### config.mk
export PLATFORM = asap7
export DESIGN_NAME = fetch_sequencer
export DESIGN_NICKNAME = d
export VERILOG_FILES = /design/src/rtl/fetch_sequencer.sv
export SDC_FILE = /design/constraint.sdc
export NUM_CORES = 1
export LEC_CHECK = 0
export ABC_AREA = 1
export ABC_CLOCK_PERIOD_IN_PS = 480
export BUFFER_PORTS_ARGS = -buffer_cell BUFx2_ASAP7_75t_R
export CAP_MARGIN = 20
export CORE_ASPECT_RATIO = 1.25
export CORE_MARGIN = 1.2
export CORE_UTILIZATION = 55
export CORNER = TC
export DETAILED_ROUTE_END_ITERATION = 6
export PLACE_DENSITY = 0.85
export SLEW_MARGIN = 20
export SYNTH_ARGS = -nofsm -noshare
export SYNTH_HDL_FRONTEND = slang
export SYNTH_SLANG_ARGS = --single-unit
### constraint.sdc
# times in ps, capacitances in fF
create_clock -name CLK -period 480 [get_ports CLK]
set_input_delay 48 -clock CLK [delete_from_list [all_inputs] [get_ports CLK]]
set_output_delay 48 -clock CLK [all_outputs]
set_load 1 [all_outputs]
### src/rtl/fetch_sequencer.sv
// -----------------------------------------------------------------------------
// fetch_sequencer
//
// Instruction-fetch / program-counter stage in front of the opcode decoder.
// Holds the PC and requests one instruction word at a time over a
// variable-latency request/valid handshake. It presents the held word, its
// OPCODE and FUNCTION fields to the decoder, and then waits for the execute
// stage to retire it. On retire, the decoder's redirect results select the
// next PC. Sequencing is FETCH -> ISSUE -> FETCH, so there is one bubble
// cycle between instructions. HALT parks the sequencer until RESET.
//
// Ports:
//   CLK          in   1        clock, rising edge
//   RESET        in   1        asynchronous, active-high reset
//   IMEM_REQ     out  1        fetch request, held until IMEM_VALID
//   IMEM_ADDR    out  PC_W     fetch address (= PC)
//   IMEM_RDATA   in   INSTR_W  fetched word, sampled when IMEM_VALID=1
//   IMEM_VALID   in   1        memory returns a word this cycle
//   INSTR        out  INSTR_W  held instruction word
//   OPCODE       out  4        INSTR[15:12]
//   FUNCTION     out  3        INSTR[2:0]
//   INSTR_VALID  out  1        INSTR/OPCODE/FUNCTION are valid
//   INSTR_ACK    in   1        execute retires the held instruction
//   BRANCH       in   1        conditional branch
//   ALU_COND     in   1        branch condition from the ALU
//   JUMP         in   1        absolute jump (j, jal)
//   JR           in   1        jump register
//   JR_TARGET    in   PC_W     register value for JR
//   HALT         in   1        halt
//   PC           out  PC_W     address of the held instruction
//   PC_PLUS1     out  PC_W     PC+1, also the JAL link value
//   HALTED       out  1        sequencer stopped
// -----------------------------------------------------------------------------
module fetch_sequencer #(
    parameter int              PC_W     = 16,
    parameter logic [PC_W-1:0] RESET_PC = '0,
    parameter int              INSTR_W  = 16
) (
    input  logic               CLK,
    input  logic               RESET,
    output logic               IMEM_REQ,
    output logic [PC_W-1:0]    IMEM_ADDR,
    input  logic [INSTR_W-1:0] IMEM_RDATA,
    input  logic               IMEM_VALID,
    output logic [INSTR_W-1:0] INSTR,
    output logic [3:0]         OPCODE,
    output logic [2:0]         FUNCTION,
    output logic               INSTR_VALID,
    input  logic               INSTR_ACK,
    input  logic               BRANCH,
    input  logic               ALU_COND,
    input  logic               JUMP,
    input  logic               JR,
    input  logic [PC_W-1:0]    JR_TARGET,
    input  logic               HALT,
    output logic [PC_W-1:0]    PC,
    output logic [PC_W-1:0]    PC_PLUS1,
    output logic               HALTED
);

    typedef enum logic [1:0] {
        ST_FETCH  = 2'd0,
        ST_ISSUE  = 2'd1,
        ST_HALTED = 2'd2
    } state_e;

    state_e             state_q, state_d;
    logic [PC_W-1:0]    pc_q, pc_d;
    logic [INSTR_W-1:0] instr_q, instr_d;
    logic               valid_q, valid_d;

    logic [PC_W-1:0]    pc_plus1;
    logic [PC_W-1:0]    branch_target;
    logic [PC_W-1:0]    jump_target;

    // All PC arithmetic wraps modulo 2^PC_W by truncation to PC_W bits.
    assign pc_plus1      = pc_q + PC_W'(1);
    // The branch offset is signed 8-bit and is relative to PC+1.
    assign branch_target = pc_plus1 + {{(PC_W-8){instr_q[7]}}, instr_q[7:0]};
    // An absolute jump replaces only the low 12 bits and keeps the current page.
    assign jump_target   = {pc_q[PC_W-1:12], instr_q[11:0]};

    // Next-state logic and next-PC selection.
    always_comb begin
        // NOTE: every signal driven here gets a default first, so no path can
        // leave one unassigned and infer a latch.
        state_d = state_q;
        pc_d    = pc_q;
        instr_d = instr_q;
        valid_d = valid_q;

        unique case (state_q)
            ST_FETCH: begin
                if (IMEM_VALID) begin
                    instr_d = IMEM_RDATA;
                    valid_d = 1'b1;
                    state_d = ST_ISSUE;
                end
            end

            ST_ISSUE: begin
                if (INSTR_ACK) begin
                    valid_d = 1'b0;
                    // Priority: HALT > JR > JUMP > taken branch > sequential.
                    if (HALT) begin
                        state_d = ST_HALTED;
                    end else begin
                        state_d = ST_FETCH;
                        if (JR)                     pc_d = JR_TARGET;
                        else if (JUMP)              pc_d = jump_target;
                        else if (BRANCH && ALU_COND) pc_d = branch_target;
                        else                        pc_d = pc_plus1;
                    end
                end
            end

            ST_HALTED: begin
                valid_d = 1'b0;
            end

            default: begin
                state_d = ST_FETCH;
                valid_d = 1'b0;
            end
        endcase
    end

    always_ff @(posedge CLK or posedge RESET) begin
        if (RESET) begin
            state_q <= ST_FETCH;
            pc_q    <= RESET_PC;
            instr_q <= '0;
            valid_q <= 1'b0;
        end else begin
            // NOTE: state registers use non-blocking assignments so that every
            // register samples the pre-edge values, whatever the statement order.
            state_q <= state_d;
            pc_q    <= pc_d;
            instr_q <= instr_d;
            valid_q <= valid_d;
        end
    end

    // The reset state is FETCH. Gating with RESET keeps the request low while
    // reset is held, and drops it at once when reset arrives mid-fetch.
    assign IMEM_REQ    = (state_q == ST_FETCH) && !RESET;
    assign IMEM_ADDR   = pc_q;
    assign INSTR       = instr_q;
    assign OPCODE      = instr_q[15:12];
    assign FUNCTION    = instr_q[2:0];
    assign INSTR_VALID = valid_q;
    assign PC          = pc_q;
    assign PC_PLUS1    = pc_plus1;
    assign HALTED      = (state_q == ST_HALTED);

endmodule

==> metrics, run 1 <==
fin. max-slew vios 0; TritonCTS Buffers 5; Slew headroom 63.3%; Cell Rows 40; CP Data Arrival Time 408 ps; fin util 67.7%; compound-cell area share of the yosys netlist 31.1%; Area Growth Syn to Fin 18.2%; setup repair bufs after CTS 0; CTS root buffer BUFx4; Synth Cell Area 54.7 um2; post_cts resized 0; count of distinct cell types in the synthesized netlist 32; number of hold buffers added after cts 0; adder-cell share of the synthesized area 0.746%; crit path kind reg2out; async set or reset register ratio after synthesis 100%; status finished, final reports clean; Hold Path Sink INSTR[0]$_DFFE_PP0P_; TritonCTS clock tree built; total clock sinks 35; crit share post-route 95.1%; Hold Path Class in2reg; number of max-cap violations 0; beginning of the worst hold path IMEM_RDATA[0]; final hold viol count 0; maximum fanout along the worst path 9; WP data required 432 ps; die area 153 um2; Hold Slack 9.04 ps; commonest cells after routing, fill and taps aside 115 x BUFx2, 71 x INVx1, 64 x NOR2x1; leak pwr 42.2 nW; non-filler cells in the finished layout 666; post-synthesis register bit count 35; yosys warns 1; worst vdd ir 5750 uV; Worst-path clk slew 23 ps; Simple-Gate Fraction of Synth Area 28.2%; port buffer count 114; first-pass GRT wire length 2.09 mm; crit end category output pin; Avg Cell Area, Syn 0.116 um2; Die W 11.3 um; routed via count 4447; FF-to-FF Start IMEM_ADDR[0]$_DFFE_PP0P_; Fmax 2190 MHz; XOR/XNOR Fraction of Synth Area 3.52%; RSZ-0062 raised after global routing no; final net count 628; DR iter-0 viols 108; Die Ht 13.6 um; Initial Util 57.2%; CORE AREA 95.6 um2; vias in the first global route 4280; Worst Reg-to-Reg Cells 13; ANT cells 0; clk_skew 3.37 ps; fin crit period 456 ps; H-tree levels 2; Clk Latency, worst-skew pair 56 ps; DRC 0; largest family of logic cells by synthesized area compound AO/OA/AOI/OAI gates; Pwr per Cell Area 16300 mW/mm2; largest net degree at the start of global routing 37; gr usage total 10.6%; IO Pins 115; HPWL after DPL 1.09 mm; total grt overflow 0; fillcell total 524; setup TNS 0 ps; Routed WL 1.31 mm; top_reg_cell synth DFFASRHQNx1; Placer Congestion 0.572; R2R Setup Slk 34 ps; fraction of layout instances using a drive strength above 1 34.0%; Critical R2R Capture IMEM_ADDR[15]$_DFFE_PP0P_; Worst Hold Depth 2; drt wl/cell 1.96 um; commonest non-fill, non-tap cell in the layout BUFx2; vias per cell 6.68; Mapped Cells 470; worst-margin pin slew 117 ps; Startpoint Class flop; Seq/Total Area, Yosys 24.2%; placed cell count 658; Antenna Violating Nets Remaining 0; # setup viols final 0; clock buffer depth 2; TritonRoute pass-1 iters 4
[power breakdown]
part	internal [W]	switching, W	total [W]
Clock	0.0000306	0.0000318	0.0000624
Combinational	0.000333	0.000448	0.000782
Sequential	0.000147	0.0000635	0.000211
[cell families after synthesis]
group | after synthesis
fa+ha+maj | 2
xor+xnor | 12
simple gates | 153
compound gates | 149
flops | 35
buf+inv | 118
other cells | 1
[through the flow]
stage          setup WS [ps]  total power [W]  cell area, um2
4_1_cts                 24.9          0.00106            64.7
2_1_floorplan           83.3         0.000859            56.2
6_report                23.6          0.00105            64.7
3_3_place_gp            49.6         0.000981            63.8
5_1_grt                 9.98          0.00110            64.7
3_5_place_dp            37.0         0.000993            63.8
[synth_stat cells, drive strengths merged, types with 6 or more instances]
master	n	area, um2
XOR2	11	1.76
OA21	22	2.25
BUF	44	3.40
AO221	9	1.31
NOR2	69	6.33
AO21	26	2.27
OA22	6	0.875
AND2	17	1.55
OAI21	40	4.67
DFFASRHQN	35	13.3
INV	74	3.28
AOI21	36	4.20
NAND2	43	3.94
NAND3	15	2.41
[per-layer routing]
layer / GRT usage, % / share of wire [%] / routed length [um]
M6: 0 / 0 / 0
M2: 21.4 / 32 / 422
M3: 22.5 / 51 / 665
M5: 3.17 / 4.4 / 58
M4: 4.26 / 12 / 161
M7: 0 / 0 / 0
[worst max-delay path by stage]
stage	from	to	slack [ps]
final	IMEM_ADDR[0]$_DFFE_PP0P_	PC_PLUS1[15]	24
after global routing	IMEM_ADDR[0]$_DFFE_PP0P_	PC_PLUS1[15]	10
after CTS	IMEM_ADDR[0]$_DFFE_PP0P_	PC_PLUS1[15]	25
after detailed placement	IMEM_ADDR[0]$_DFFE_PP0P_	IMEM_ADDR[14]$_DFFE_PP0P_	37
after global placement	IMEM_ADDR[0]$_DFFE_PP0P_	IMEM_ADDR[14]$_DFFE_PP0P_	50
after floorplan	IMEM_ADDR[2]$_DFFE_PP0P_	IMEM_ADDR[14]$_DFFE_PP0P_	83
[flip-flops by register name, summed over array words and instances (netlist names)]
signal	cells
IMEM_ADDR	16
INSTR	16
state_q	2
INSTR_VALID	1
[worst max-delay path: stages, from the launching register on]
cell and delay [ps]:
DFFASRHQNx1 90, NOR2x2 49, NAND2x2 50, NOR2x2 31
NAND3x1 33, NOR2x1 31, XOR2x2 43, BUFx2 21
[cell type report]
class	count	area, um2	share of cell area [%]
Multi-Input combinational cell	316	34.8	53.7
Sequential cell	35	13.3	20.5
Clock buffer	7	0.787	1.22
Timing Repair Buffer	118	8.66	13.4
Tap cell	80	2.33	3.61
Tie cell	35	1.53	2.37
Inverter	74	3.28	5.07
Clock inverter	1	0.0875	0.135
Power figures use the tool's default switching activity.
==> inputs of run 2 (changes only) <==
CORE_UTILIZATION = 50   (was 55)
PLACE_DENSITY = 0.79   (was 0.85)
==> metrics, run 2 (synthesis results as in run 1) <==
status finished, final reports clean; cell family with most CP delay simple AND/OR/NAND/NOR gates; CP max stage delay 90 ps; Die W 11.8 um; TritonCTS clock tree built; crit path cell chain NOR2x2 -> NAND2x2 -> NOR2x2 -> NAND3x1 -> NOR2x1 -> XOR2x2 -> BUFx2; TritonCTS Buffers 5; post_cts resized 0; Worst Reg-to-Reg Cells 13; number of hold buffers added after cts 0; beginning of the worst hold path IMEM_RDATA[3]; crit end category output pin; CORE AREA 105 um2; CP dominant cell by count NOR2x2; R2R Setup Slk 37 ps; drt wl/cell 1.93 um; Seq. cell area 13.3 um2; gr usage total 9.48%; TritonRoute pass-1 iters 4; routed via count 4433; sequential power share 19.7%; Comb pwr share 74.5%; IO Pins 115; WP data required 432 ps; first-pass GRT wire length 2.02 mm; total grt overflow 0; fillcell total 591; # setup viols final 0; clk_skew 3.45 ps; DR iter-0 viols 95; DRC 0; fin crit period 456 ps; total clock sinks 35; crit path from IMEM_ADDR[0]$_DFFE_PP0P_; Worst-path clk slew 22 ps; die area 166 um2; clock buffer depth 2; maximum fanout along the worst path 9; FF-to-FF Start IMEM_ADDR[0]$_DFFE_PP0P_; final hold viol count 0; CP Data Arrival Time 408 ps; Pwr per Cell Area 16200 mW/mm2; placed cell count 663; H-tree levels 2; Clk pwr share 5.8%; Fmax 2190 MHz; Slew headroom 61.6%; leak pwr 42.3 nW; P_int 0.000512 W; crit path kind reg2out; CP bufs+invs 1; Worst Hold Depth 2; Cell Rows 42; Critical R2R Capture IMEM_ADDR[14]$_DFFE_PP0P_; ANT cells 0; CTS root buffer BUFx4; Antenna Violating Nets Remaining 0; Hold Path Class in2reg; Clk Latency, worst-skew pair 56 ps; Placer Congestion 0.624; Initial Util 52.0%; commonest non-fill, non-tap cell in the layout BUFx2; number of max-cap violations 0; HPWL after DPL 1.08 mm; commonest cells after routing, fill and taps aside 115 x BUFx2, 71 x INVx1, 64 x NOR2x1; P_sw 0.000539 W; Die Ht 14.1 um; largest net degree at the start of global routing 37; Area Growth Syn to Fin 18.6%; cell at the slowest stage of the critical path DFFASRHQNx1; fin. max-slew vios 0; worst-margin pin slew 123 ps; sw frac 51.3%; Multi-input gate area 34.8 um2; crit share post-route 94.9%; port buffer count 114; vias per cell 6.61; RSZ-0062 raised after global routing no; setup TNS 0 ps; vias in the first global route 4261; worst vdd ir 5740 uV; Hold Path Sink INSTR[3]$_DFFE_PP0P_; fraction of layout instances using a drive strength above 1 34.1%; non-filler cells in the finished layout 671; final net count 629; Startpoint Class flop; Routed WL 1.30 mm; setup repair bufs after CTS 0
==> run 2: cell count changes in the layout (fill, tap and decap cells not counted) <==
cell   previous run  this run
BUFx3             4         5
==> run 2: through the flow <==
step / utilization (%) / total power [W] / instance area, um2 / hold WS, ps / worst slack (ps)
2_1_floorplan: - / 0.000859 / 56.2 / 55.2 / 83.3
3_5_place_dp: 60.8 / 0.000993 / 64.0 / 72.7 / 38.1
3_3_place_gp: 60.8 / 0.000983 / 64.0 / 72.1 / 48.8
5_1_grt: 61.6 / 0.00110 / 64.9 / 7.06 / 7.90
4_1_cts: 61.6 / 0.00106 / 64.9 / 8.78 / 25.3
6_report: 61.6 / 0.00105 / 64.9 / 9.45 / 24.4
==> run 2: layout make-up <==
cell class / instances / share of cell area [%]
Tie cell: 35 / 2.36
Inverter: 74 / 5.05
Sequential cell: 35 / 20.4
Multi-Input combinational cell: 316 / 53.5
Clock inverter: 1 / 0.135
Tap cell: 84 / 3.77
Clock buffer: 7 / 1.21
Timing Repair Buffer: 119 / 13.5
==> run 2: metal layers <==
| metal | track usage (%) | share of wire, % | routed length [um] |
|---|---|---|---|
| M3 | 20.1 | 50 | 650 |
| M5 | 3.43 | 5.2 | 68 |
| M4 | 3.09 | 12 | 157 |
| M7 | 0 | 0 | 0 |
| M6 | 0 | 0 | 0 |
| M2 | 19.4 | 32 | 419 |
==> run 2: how the worst max path moves through the flow <==
stage,to,slack [ps],cells after the start
2_1_floorplan,IMEM_ADDR[14]$_DFFE_PP0P_,83,13
3_3_place_gp,IMEM_ADDR[9]$_DFFE_PP0P_,49,11
3_5_place_dp,IMEM_ADDR[14]$_DFFE_PP0P_,38,13
4_1_cts,PC_PLUS1[15],25,7
5_1_grt,PC_PLUS1[15],8,7
6_report,PC_PLUS1[15],24,7
==> run 2: power by group through the flow <==
stage | clock network, W | logic [W] | registers (W)
final | 0.0000615 | 0.000783 | 0.000207
after global routing | 0.0000645 | 0.000821 | 0.000210
after global placement | 0 | 0.000775 | 0.000208
after CTS | 0.0000620 | 0.000787 | 0.000207
after floorplan | 0 | 0.000670 | 0.000189
after detailed placement | 0 | 0.000784 | 0.000209
==> run 2: worst register-to-register path: stages (launching register included) <==
cell         delay [ps]
DFFASRHQNx1          90
NOR2x2               48
NAND2x2              52
NOR3x2               35
NAND2x2              33
NAND2x2              15
AOI21x1              27
NOR2x2               29
NAND2x1              19
NOR2x1               14
AOI21x1              18
AND2x2               25
OAI21x1              10
AOI21x1              13
